$ cat config.mk
export PLATFORM = ihp-sg13g2
export DESIGN_NAME = vga_stream_gen
export DESIGN_NICKNAME = d
export VERILOG_FILES = /design/src/rtl/vga_stream_gen.sv
export SDC_FILE = /design/constraint.sdc
export NUM_CORES = 1
export LEC_CHECK = 0
export BUFFER_PORTS_ARGS = -buffer_cell sg13g2_buf_2
export CAP_MARGIN = 0
export CORE_ASPECT_RATIO = 1.2
export CORE_MARGIN = 24
export CORE_UTILIZATION = 50
export DETAILED_ROUTE_END_ITERATION = 10
export PLACE_DENSITY_LB_ADDON = 0.3
export SETUP_SLACK_MARGIN = 0.3
export SLEW_MARGIN = 20
export SYNTH_ARGS = -nofsm -noshare
export SYNTH_HDL_FRONTEND = slang
export SYNTH_SLANG_ARGS = --single-unit
export TNS_END_PERCENT = 10
$ cat constraint.sdc
create_clock -name px_clk -period 1.6 [get_ports px_clk]
set_clock_uncertainty 0.2 [all_clocks]
set_input_delay 0.48 -clock px_clk [delete_from_list [all_inputs] [get_ports px_clk]]
set_output_delay 0.48 -clock px_clk [all_outputs]
set_load 0.1 [all_outputs]
$ cat src/rtl/vga_stream_gen.sv
// vga_stream_gen: VGA timing source for the RGB stream pipeline.
// Produces one registered 26-bit stream word per pixel clock, plus
// frame/line start strobes and a solid or colour-bar background.
module vga_stream_gen #(
  parameter int unsigned h_active = 640,
  parameter int unsigned h_front  = 16,
  parameter int unsigned h_sync   = 96,
  parameter int unsigned h_back   = 48,
  parameter int unsigned v_active = 480,
  parameter int unsigned v_front  = 10,
  parameter int unsigned v_sync   = 2,
  parameter int unsigned v_back   = 33,
  parameter logic        hs_pol   = 1'b0,
  parameter logic        vs_pol   = 1'b0,
  parameter logic [2:0]  color_bg = 3'b000,
  parameter int unsigned bar_w    = 80
) (
  input  logic        px_clk,
  input  logic        reset,
  input  logic        pattern_sel,
  output logic [25:0] RGBStr_o,
  output logic        frame_start,
  output logic        line_start
);

  localparam int unsigned H_TOTAL = h_active + h_front + h_sync + h_back;
  localparam int unsigned V_TOTAL = v_active + v_front + v_sync + v_back;

  if (H_TOTAL > 1024 || V_TOTAL > 1024) begin : g_size_chk
    $error("vga_stream_gen: H_TOTAL or V_TOTAL exceeds 10-bit counter range");
  end
  if (bar_w == 0) begin : g_bar_chk
    $error("vga_stream_gen: bar_w must be non-zero");
  end

  // Comparisons are done at 11 bits so boundaries equal to 1024 stay exact.
  localparam logic [9:0]  H_LAST    = 10'(H_TOTAL - 1);
  localparam logic [9:0]  V_LAST    = 10'(V_TOTAL - 1);
  localparam logic [9:0]  BAR_LAST  = 10'(bar_w - 1);
  localparam logic [10:0] H_ACT     = 11'(h_active);
  localparam logic [10:0] V_ACT     = 11'(v_active);
  localparam logic [10:0] HS_START  = 11'(h_active + h_front);
  localparam logic [10:0] HS_END    = 11'(h_active + h_front + h_sync);
  localparam logic [10:0] VS_START  = 11'(v_active + v_front);
  localparam logic [10:0] VS_END    = 11'(v_active + v_front + v_sync);
  localparam logic [25:0] RST_WORD  = {23'd0, ~hs_pol, ~vs_pol, 1'b0};

  logic [9:0]  hc_q, hc_d;
  logic [9:0]  vc_q, vc_d;
  logic [9:0]  cnt_q, cnt_d;
  logic [2:0]  bar_q, bar_d;
  logic        mode_q, mode_d;
  logic [25:0] word_q, word_d;
  logic        fs_q, fs_d;
  logic        ls_q, ls_d;

  logic        at_origin;
  logic        mode_eff;
  logic        active;
  logic        hs;
  logic        vs;
  logic [2:0]  rgb;

  // Next-state for counters, bar tracker, mode latch and the output word.
  always_comb begin
    hc_d   = hc_q;
    vc_d   = vc_q;
    cnt_d  = cnt_q;
    bar_d  = bar_q;

    at_origin = (hc_q == '0) && (vc_q == '0);
    // The word at (0,0) already uses the newly sampled mode so the switch
    // lands exactly on the frame boundary.
    mode_eff  = at_origin ? pattern_sel : mode_q;
    mode_d    = mode_eff;

    if (hc_q == H_LAST) begin
      hc_d  = '0;
      vc_d  = (vc_q == V_LAST) ? '0 : vc_q + 10'd1;
      cnt_d = '0;
      bar_d = '0;
    end else begin
      hc_d = hc_q + 10'd1;
      if (cnt_q == BAR_LAST) begin
        cnt_d = '0;
        bar_d = bar_q + 3'd1;
      end else begin
        cnt_d = cnt_q + 10'd1;
      end
    end

    active = ({1'b0, hc_q} < H_ACT) && ({1'b0, vc_q} < V_ACT);
    hs     = (({1'b0, hc_q} >= HS_START) && ({1'b0, hc_q} < HS_END)) ? hs_pol : ~hs_pol;
    vs     = (({1'b0, vc_q} >= VS_START) && ({1'b0, vc_q} < VS_END)) ? vs_pol : ~vs_pol;

    if (!active)       rgb = '0;
    else if (mode_eff) rgb = bar_q;
    else               rgb = color_bg;

    word_d = {rgb, hc_q, vc_q, hs, vs, active};
    fs_d   = at_origin;
    ls_d   = (hc_q == '0);
  end

  // State and output registers with synchronous reset.
  always_ff @(posedge px_clk) begin
    if (reset) begin
      hc_q   <= '0;
      vc_q   <= '0;
      cnt_q  <= '0;
      bar_q  <= '0;
      mode_q <= pattern_sel;
      word_q <= RST_WORD;
      fs_q   <= 1'b0;
      ls_q   <= 1'b0;
    end else begin
      hc_q   <= hc_d;
      vc_q   <= vc_d;
      cnt_q  <= cnt_d;
      bar_q  <= bar_d;
      mode_q <= mode_d;
      word_q <= word_d;
      fs_q   <= fs_d;
      ls_q   <= ls_d;
    end
  end

  assign RGBStr_o    = word_q;
  assign frame_start = fs_q;
  assign line_start  = ls_q;

endmodule

==> results.txt, run 1 <==
DP Worst Slack - 0.1275 ns
Worst path top cell family by delay - simple AND/OR/NAND/NOR gates
pins over their fanout limit - 1
LEAKAGE - 210.0 nW
final critical-path required period - 1.328 ns
DP Wirelength - 5156 um
WHS Endpoint - RGBStr_o[25]
multi-input logic area - 1675 um^2
CP startpoint kind - register
Post-Place Cell Area - 5574 um^2
Cell Rows - 27
routed via count - 1988
final worst slack - 0.2717 ns
per-cell routed wire length - 20.40 um
first-pass GRT wire length - 12520 um
hold crit path type - reg2reg
R2R depth - 5
Routed Antenna Nets - 0
drt pass-1 iters - 4
Rel. slew slack - 0.9110
CTS max path bufs - 2
Crit path largest cell delay - 0.25 ns
vias per inst - 5.150
synthesized area per cell - 19.80 um^2
register area share after synthesis - 0.6260
crit path DAT - 1.34 ns
R2R Path End - mode_q
critical path buffer and inverter count - 1
hold path start - bar_q[2]
top achievable clock speed - 752.8 MHz
share of cells above drive strength 1 - 0.1865
number of global-route vias before repair - 2007
Worst Max-Slew Pin Slew - 0.2232 ns
latest clock arrival within the worst-skew pair - 0.33 ns
placed instance count - 340
Final Hold Vio Count - 0
CTS root buffer - buf_4
Worst R2R Start - vc_q[5]
Required @ worst endpoint - 1.61 ns
fin cells - 386
CTS tree - done
Slowest-stage cell, CP - nor4_1
Period Utilization, post-route - 0.8302
Area Overhead vs Synth - 37.66%
Final Wtd Congestion - 0.5001
VDD IR-drop max - 5.579 mV
Final nets - 376
chip width - 137.9 um
num ports - 31
Starting Density - 0.5296
All-Layer GR Usage - 0.05332
Worst setup EP type - register
Well Taps - 0
crit path max fanout - 7
antenna violations before repair - 0
Crit Path Category - reg2reg
RSZ-0062 raised after global routing - true
Iter 0 DRT Violations - 75
status - finished with violations
r2r setup slk - 0.27 ns
CTS Buf Count - 17
stages on the worst setup path - 5
max-capacitance violation count - 0
# DRC - 0
post-synthesis instance total - 245
CORE AREA - 9161 um^2
area taken by flip-flops and latches - 3052 um^2
Final Total Pwr - 3.567 mW
Worst Hold Path Cells - 2
final wirelength - 7876 um
total gr overflow - 0
Chip Height - 155.9 um
fillcell total - 389
n_diodes - 0
Cell Area, Synth - 4852 um^2
H-tree depth - 4
post-synthesis register bit count - 62
count of clock tree sinks - 62
final setup fails - 0
CP cell instances - nor4_1 > nand3_1 > buf_4 > o21ai_1 > mux2_1
Pins Over Slew Limit - 0
Yosys warnings - 1
largest net degree at the start of global routing - 17
Synth cell types - 26
die footprint - 21500 um^2
port buffer count - 30
Clock transition at path regs - 0.03 ns
post-route cell area - 6679 um^2
Pwr Density - 534.1 nW/um^2
final setup TNS - 0 ns
failing checks - fanout limit
## stage by stage
stage,hold slack [ns],util
finish,0.09724,0.7291
CTS,0.09471,0.7178
floorplan,0.05857,-
detailed placement,0.07777,0.6084
global route,0.1168,0.7291
global placement,0.07403,0.6084
## registers in the layout (all words and copies together), names as in the netlist
register / flops
hc_q: 10
vc_q: 10
line_start: 1
bar_q: 3
frame_start: 1
RGBStr_o: 26
cnt_q: 10
mode_q: 1
## what timing repair did
item | CTS | global route
hold buffers | 0 | 0
resized for setup | 66 | 5
pin swaps | 3 | 4
endpoints found under the setup margin | 54 | 57
setup buffers | 7 | 7
hold endpoints to repair | 0 | 0
## logic make-up after synthesis
kind of cell / share of synthesized area
multiplexers: 0.01496
buffers and inverters: 0.03104
flip-flops: 0.6260
AO/OA/AOI/OAI: 0.04488
XOR/XNOR: 0.05684
AND/OR/NAND/NOR: 0.2248
other: 0.001496
## worst reg2reg max path: stages (launching register included)
cell and delay, ns:
dfrbpq_1 0.22, nor4_1 0.25, nand3_1 0.15, buf_4 0.11, o21ai_1 0.11, mux2_1 0.18
## power by group
group          internal, mW  switching, mW  total (mW)
Combinational        0.0490         0.0927       0.142
Clock                 0.846          0.449        1.29
Sequential             2.12         0.0105        2.13
## worst max-delay path by stage
| stage | end | slack (ns) | start |
|---|---|---|---|
| after detailed placement | vc_q[8] | 0.13 | hc_q[5] |
| after global routing | RGBStr_o[24] | 0.20 | vc_q[5] |
| after CTS | RGBStr_o[11] | 0.27 | RGBStr_o[11] |
| after global placement | vc_q[8] | 0.14 | hc_q[5] |
| final | mode_q | 0.27 | vc_q[5] |
| after floorplan | vc_q[8] | 0.28 | hc_q[0] |
## placed cells by master, fill, tap and decap left out, types with 13 or more instances in the layout
master	Yosys	routed
nand3_1	14	14
dfrbpq_1	62	54
xor2_1	14	14
nor2_1	32	32
buf_8	1	46
buf_1	4	30
tiehi	1	62
nor2b_1	18	18
nand2_1	14	13
## layer usage
| layer | wire length, um | global-route usage |
|---|---|---|
| Metal4 | 207 | 0 |
| Metal5 | 0 | 0 |
| Metal2 | 4781 | 0.1499 |
| Metal3 | 2887 | 0.07347 |
## layout make-up
class | count | share of cell area
timing repair buffer | 59 | 0.1448
clock buffer | 30 | 0.07281
clock inverter | 2 | 0.001630
tie | 62 | 0.06737
sequential | 62 | 0.4569
multi-input combinational | 164 | 0.2507
inverter | 7 | 0.005705
## cells in the mapped netlist, drive strengths merged
master / n / area (um^2)
a21oi: 12 / 108.9
and4: 4 / 58.06
buf: 11 / 112.5
nand3b: 1 / 12.70
nor3: 7 / 70.76
and2: 2 / 18.14
nor4: 4 / 54.43
or3: 10 / 127.0
nand3: 14 / 127.0
mux2: 4 / 72.58
dfrbpq: 62 / 3037
nand2: 14 / 101.6
inv: 7 / 38.10
xnor2: 5 / 72.58
nor2b: 18 / 163.3
nand4: 8 / 87.09
tiehi: 1 / 7.258
nor2: 32 / 232.2
o21ai: 12 / 108.9
and3: 3 / 38.10
xor2: 14 / 203.2
No activity file was read; power rests on OpenSTA's default activity.
==> run 2, diff against run 1 <==
--- a/config.mk
+++ b/config.mk
@@ -5,6 +5,7 @@
 export SDC_FILE = /design/constraint.sdc
 export NUM_CORES = 1
 export LEC_CHECK = 0
+export ABC_AREA = 1
 export BUFFER_PORTS_ARGS = -buffer_cell sg13g2_buf_2
 export CAP_MARGIN = 0
 export CORE_ASPECT_RATIO = 1.2
==> constraint.sdc (replaced) <==
create_clock -name px_clk -period 1.35 [get_ports px_clk]
set_clock_uncertainty 0.2 [all_clocks]
set_input_delay 0.405 -clock px_clk [delete_from_list [all_inputs] [get_ports px_clk]]
set_output_delay 0.405 -clock px_clk [all_outputs]
set_load 0.1 [all_outputs]
==> results.txt, run 2 <==
Cell Area, Synth - 4812 um^2 (was 4852 um^2)
Synth cell types - 25 (was 26)
CORE AREA - 9112 um^2 (was 9161 um^2)
fillcell total - 310 (was 389)
Required @ worst endpoint - 1.33 ns (was 1.61 ns)
Post-Place Cell Area - 5637 um^2 (was 5574 um^2)
max FFs per register - 26 (unchanged)
count of clock tree sinks - 62 (unchanged)
Clock transition at path regs - 0.03 ns (about the same)
multi-input logic area - 1604 um^2 (was 1675 um^2)
Final Hold Vio Count - 0 (unchanged)
R2R Path End - vc_q[4] (was mode_q)
Starting Density - 0.5281 (was 0.5296)
CTS tree - done (unchanged)
area taken by flip-flops and latches - 3086 um^2 (was 3052 um^2)
n_diodes - 0 (unchanged)
number of global-route vias before repair - 2153 (was 2007)
All-Layer GR Usage - 0.05749 (was 0.05332)
LEAKAGE - 189.3 nW (was 210.0 nW)
CTS root buffer - buf_4 (unchanged)
post-route cell area - 7343 um^2 (was 6679 um^2)
R2R depth - 7 (was 5)
crit path max fanout - 7 (unchanged)
Crit Path Category - reg2reg (unchanged)
max-capacitance violation count - 0 (unchanged)
final wirelength - 10110 um (was 7876 um)
Pwr Density - 578.8 nW/um^2 (was 534.1 nW/um^2)
routed via count - 2408 (was 1988)
Yosys warnings - 1 (unchanged)
status - finished with violations (unchanged)
Cell Rows - 27 (unchanged)
post-synthesis register bit count - 62 (unchanged)
Main synth FF type - dfrbpq_1 (unchanged)
Routed Antenna Nets - 0 (unchanged)
die footprint - 21380 um^2 (was 21500 um^2)
DP Wirelength - 5858 um (was 5156 um)
Worst Max-Slew Pin Slew - 0.1930 ns (was 0.2232 ns)
final core utilization - 0.8059 (was 0.7291)
Worst R2R Start - hc_q[9] (was vc_q[5])
final worst slack - -0.1182 ns (was 0.2717 ns)
pins over their fanout limit - 1 (unchanged)
VDD IR-drop max - 4.648 mV (was 5.579 mV)
Iter 0 DRT Violations - 194 (was 75)
latest clock arrival within the worst-skew pair - 0.33 ns (about the same)
Synth area leaders - dfrbpq_1 (63%), nor2_1 (10%), nor3_1 (6.8%) (was dfrbpq_1 (63%), nor2_1 (4.8%), xor2_1 (4.2%))
Final Wtd Congestion - 0.4879 (was 0.5001)
# hold bufs at CTS - 0 (unchanged)
commonest non-fill, non-tap cell in the layout - tiehi (unchanged)
top-count cell post-synth - nor2_1 (was dfrbpq_1)
Worst setup EP type - register (unchanged)
Rel. slew slack - 0.9230 (was 0.9110)
most frequent cells in the layout - tiehi (62), nor2_1 (60), buf_1 (49) (was tiehi (62), dfrbpq_1 (54), buf_8 (46))
# DRC - 0 (unchanged)
share of cells above drive strength 1 - 0.2719 (was 0.1865)
final setup TNS - -1.310 ns (was 0 ns)
CP endpoint - vc_q[4] (was mode_q)
antenna violations before repair - 0 (unchanged)
Yosys top cell by area - dfrbpq_1 (unchanged)
CTS max path bufs - 2 (unchanged)
failing checks - fanout limit, setup timing (was fanout limit)
first-pass GRT wire length - 13410 um (was 12520 um)
CP startpoint kind - register (unchanged)
Chip Height - 155.5 um (was 155.9 um)
placed instance count - 385 (was 340)
DP Worst Slack - 0.01343 ns (was 0.1275 ns)
final critical-path required period - 1.468 ns (was 1.328 ns)
post-synthesis instance total - 280 (was 245)
Area Overhead vs Synth - 52.60% (was 37.66%)
Well Taps - 0 (unchanged)
top achievable clock speed - 681.1 MHz (was 752.8 MHz)
fin cells - 445 (was 386)
port buffer count - 30 (unchanged)
total gr overflow - 0 (unchanged)
drt pass-1 iters - 4 (unchanged)
register area share after synthesis - 0.6312 (was 0.6260)
final setup fails - 31 (was 0)
Final nets - 436 (was 376)
RSZ-0062 raised after global routing - true (unchanged)
hold crit path type - in2reg (was reg2reg)
largest net degree at the start of global routing - 17 (unchanged)
vias per inst - 5.411 (was 5.150)
Synth top cells by count - nor2_1 (67), dfrbpq_1 (62), nor3_1 (36) (was dfrbpq_1 (62), nor2_1 (32), nor2b_1 (18))
CTS Buf Count - 17 (unchanged)
per-cell routed wire length - 22.73 um (was 20.40 um)
num ports - 31 (unchanged)
synthesized area per cell - 17.18 um^2 (was 19.80 um^2)
chip width - 137.6 um (was 137.9 um)
r2r setup slk - -0.12 ns (was 0.27 ns)
Pins Over Slew Limit - 0 (unchanged)
crit path DAT - 1.45 ns (was 1.34 ns)
share of the synthesized area in the top cell type - 0.6312 (was 0.6260)
Period Utilization, post-route - 1.088 (was 0.8302)
Worst Setup SP - hc_q[9] (was vc_q[5])
H-tree depth - 4 (unchanged)
## run 2: cell types whose count changed after synthesis, sizes merged, moves of 9 or more
cell   previous run  this run
nor2             32        69
inv               7        39
xor2             14         0
nor2b            18         5
nor3              7        38
nand2            14        23
or3              10         0
## run 2: worst min-delay path by stage
stage          startpoint     endpoint  slack (ns)  depth (start not counted)
6_report            reset  frame_start        0.04                          2
5_1_grt             reset  frame_start        0.02                          2
4_1_cts             reset  frame_start        0.03                          2
3_5_place_dp      hc_q[0]      hc_q[0]        0.06                          1
3_3_place_gp      hc_q[0]      hc_q[0]        0.06                          1
2_1_floorplan     hc_q[0]      hc_q[0]        0.05                          1
## run 2: area by class of cell
| class | count | share of cell area |
|---|---|---|
| repair buffers | 77 | 0.2006 |
| clock inverters | 2 | 0.001483 |
| clock buffers | 29 | 0.06523 |
| flip-flops and latches | 62 | 0.4203 |
| inverters | 39 | 0.03262 |
| tie cells | 62 | 0.06128 |
| multi-input cells | 174 | 0.2184 |
## run 2: cells by family after synthesis
family | synth area share
flops | 0.6312
simple gates | 0.2726
compound gates | 0.02676
other cells | 0.001508
xor+xnor | 0.009050
buf+inv | 0.05882
## run 2: worst max-delay path: stages, from the launching register on
cell and delay [ns]:
dfrbpq_2 0.21, buf_2 0.10, nand2_2 0.09, nor4_2 0.17
nand2_2 0.21, nor2_1 0.16, nor2_1 0.07, nor3_1 0.13
## run 2: metrics by stage
step	hold slack [ns]	total power, mW
final	0.04365	4.250
after global routing	0.02495	4.384
after CTS	0.03056	4.227
after detailed placement	0.06377	2.662
after global placement	0.06281	2.661
after floorplan	0.05035	2.635
## run 2: power breakdown
group          switching [mW]  internal [mW]
sequential             0.0126           2.51
clock                   0.541          0.995
combinational           0.118         0.0711
## run 2: metal layers
layer,wire (um),GRT usage,vias up,part of all wire
Metal1,-,-,1203,-
Metal2,5757,0.1660,1052,0.57
Metal3,3184,0.07075,143,0.31
Metal4,1139,0.006981,10,0.11
Metal5,32,0,-,0.0032
## run 2: repair_timing
item / CTS / global route
setup buffers: 20 / 9
gates resized for setup: 66 / 63
pin swaps: 9 / 16
cloned: 0 / 0
endpoints found under the setup margin: 64 / 67
==> run 3, diff against run 2 <==
--- a/config.mk
+++ b/config.mk
@@ -10,8 +10,9 @@
 export CAP_MARGIN = 0
 export CORE_ASPECT_RATIO = 1.2
 export CORE_MARGIN = 24
-export CORE_UTILIZATION = 50
+export CORE_UTILIZATION = 56
 export DETAILED_ROUTE_END_ITERATION = 10
+export GPL_TIMING_DRIVEN = 0
 export PLACE_DENSITY_LB_ADDON = 0.3
 export SETUP_SLACK_MARGIN = 0.3
 export SLEW_MARGIN = 20
==> results.txt, run 3 (synthesis results as in run 2) <==
Final Total Pwr - 4.430 mW (was 4.250 mW)
fillcell total - 165 (was 310)
max-capacitance violation count - 0 (unchanged)
combinational power share - 0.048 (was 0.044)
Crit path largest cell delay - 0.23 ns (was 0.21 ns)
num ports - 31 (unchanged)
per-cell routed wire length - 39.13 um (was 22.73 um)
max FFs per register - 26 (unchanged)
RSZ-0062 raised after global routing - true (unchanged)
Routed Antenna Nets - 0 (unchanged)
pins over their fanout limit - 1 (unchanged)
final wirelength - 17330 um (was 10110 um)
Worst setup EP type - register (unchanged)
clock power share - 0.383 (was 0.361)
CTS Buf Count - 17 (unchanged)
DP Wirelength - 5603 um (was 5858 um)
Required @ worst endpoint - 1.37 ns (was 1.33 ns)
count of clock tree sinks - 62 (unchanged)
Well Taps - 0 (unchanged)
Fin Hold WS - 0.07820 ns (was 0.04365 ns)
share of cells above drive strength 1 - 0.3454 (was 0.2719)
Pwr Density - 574.6 nW/um^2 (was 578.8 nW/um^2)
CTS max path bufs - 2 (unchanged)
H-tree depth - 4 (unchanged)
CTS tree - done (unchanged)
LEAKAGE - 139.2 nW (was 189.3 nW)
Final Wtd Congestion - 0.4977 (was 0.4879)
n_diodes - 0 (unchanged)
CORE AREA - 8303 um^2 (was 9112 um^2)
Worst Max-Slew Pin Slew - 0.2888 ns (was 0.1930 ns)
commonest non-fill, non-tap cell in the layout - tiehi (unchanged)
# hold bufs at CTS - 0 (unchanged)
number of global-route vias before repair - 2480 (was 2153)
wire length on Metal2 - 8074 um (was 5757 um)
vias per inst - 6.564 (was 5.411)
CTS root buffer - buf_4 (unchanged)
Iter 0 DRT Violations - 470 (was 194)
Switching Share - 0.1913 (was 0.1580)
final core utilization - 0.9285 (was 0.8059)
top achievable clock speed - 583.0 MHz (was 681.1 MHz)
CP cell instances - nand2_1 > nor2_1 > inv_1 > nor2_1 > nand2_2 > nor2_1 > nand2_1 > nor2_1 > nor3_1 (was buf_2 > nand2_2 > nor4_2 > nand2_2 > nor2_1 > nor2_1 > nor3_1)
register share of total power - 0.569 (was 0.594)
final setup fails - 36 (was 31)
Metal4 wire len - 2733 um (was 1139 um)
All-Layer GR Usage - 0.08731 (was 0.05749)
Period Utilization, post-route - 1.271 (was 1.088)
port buffer count - 30 (unchanged)
# DRC - 0 (unchanged)
chip width - 132.6 um (was 137.6 um)
Worst path top cell family by delay - simple AND/OR/NAND/NOR gates (unchanged)
Pins Over Slew Limit - 0 (unchanged)
status - finished with violations (unchanged)
Chip Height - 149.5 um (was 155.5 um)
Clock transition at path regs - 0.04 ns (was 0.03 ns)
Net Sw Power - 0.8473 mW (was 0.6713 mW)
latest clock arrival within the worst-skew pair - 0.34 ns (was 0.33 ns)
Slowest-stage cell, CP - dfrbpq_1 (was dfrbpq_2)
antenna violations before repair - 0 (unchanged)
critical path buffer and inverter count - 1 (unchanged)
final critical-path required period - 1.715 ns (was 1.468 ns)
VDD IR-drop max - 4.328 mV (was 4.648 mV)
most frequent cells in the layout - tiehi (62), nor2_1 (53), dfrbpq_1 (34), inv_1 (34), buf_1 (33) (was tiehi (62), nor2_1 (60), buf_1 (49))
CP startpoint kind - register (unchanged)
drt pass-1 iters - 4 (unchanged)
Area Overhead vs Synth - 60.22% (was 52.60%)
Starting Density - 0.5795 (was 0.5281)
hold crit path type - reg2reg (was in2reg)
Crit Path Category - reg2reg (unchanged)
crit path DAT - 1.74 ns (was 1.45 ns)
total gr overflow - 0 (unchanged)
routed via count - 2908 (was 2408)
Top cell by count, worst path - nor2_1
largest net degree at the start of global routing - 17 (unchanged)
crit path max fanout - 5 (was 7)
failing checks - fanout limit, setup timing (unchanged)
Int Pwr - 3.582 mW (was 3.578 mW)
routed wl Metal3 - 6482 um (was 3184 um)
die footprint - 19830 um^2 (was 21380 um^2)
first-pass GRT wire length - 18370 um (was 13410 um)
Final nets - 433 (was 436)
Rel. slew slack - 0.8848 (was 0.9230)
Final Hold Vio Count - 0 (unchanged)
Cell Rows - 26 (was 27)
final worst slack - -0.3653 ns (was -0.1182 ns)
## run 3: cell count changes in the layout (fill, tap and decap cells not counted), moves of 3 or more
cell / change
buf_4: +4
nor3_1: -8
buf_2: +3
nor2_2: +7
buf_1: -16
buf_16: +6
nor2_1: -7
nor3_2: +8
## run 3: stage by stage
step / cell area (um^2) / std cells / setup TNS (ns) / setup slack (ns)
finish: 7709 / 443 / -6.735 / -0.3653
global route: 7709 / 443 / -9.066 / -0.4192
CTS: 7116 / 436 / -0.2693 / -0.1033
detailed placement: 5585 / 377 / -8.254 / -0.3860
global placement: 5541 / 371 / -0.05031 / -0.01474
floorplan: 5269 / 341 / 0 / 0.1751
## run 3: power by group through the flow
stage | Combinational, mW | Clock [mW] | Sequential [mW]
final | 0.212 | 1.70 | 2.52
after global routing | 0.222 | 1.76 | 2.52
after CTS | 0.160 | 1.56 | 2.52
after detailed placement | 0.126 | 0 | 2.54
after global placement | 0.122 | 0 | 2.54
after floorplan | 0.0606 | 0 | 2.57
## run 3: final timing paths
path             from  endpoint  slack, ns  depth (start not counted)
min          cnt_q[0]  cnt_q[0]       0.08                          1
min reg2reg  cnt_q[0]  cnt_q[0]       0.08                          1
max           vc_q[1]   vc_q[6]      -0.37                          9
max reg2reg   vc_q[1]   vc_q[6]      -0.37                          9
## run 3: layout make-up
cell class / instances / area [um^2] / area share
Clock inverter: 2 / 10.89 / 0.001412
Tie cell: 62 / 450.0 / 0.05837
Inverter: 39 / 246.8 / 0.03201
Timing Repair Buffer: 70 / 1684 / 0.2184
Buffer: 4 / 47.17 / 0.006119
Clock buffer: 30 / 486.3 / 0.06307
Sequential cell: 62 / 3088 / 0.4006
Multi-Input combinational cell: 174 / 1696 / 0.2201
## run 3: repair_timing
item | 4_1_cts | 5_1_grt
resized for setup | 114 | 66
pin swaps | 21 | 13
setup buffers | 27 | 7
setup endpoints to repair | 80 | 84
endpoints found under the hold margin | 0 | 0
## run 3: layer usage
layer	track usage	up-vias	share of wire
Metal1	-	1201	-
Metal2	0.2454	1410	0.47
Metal3	0.1092	286	0.37
Metal4	0.01421	11	0.16
Metal5	0	-	0.0025
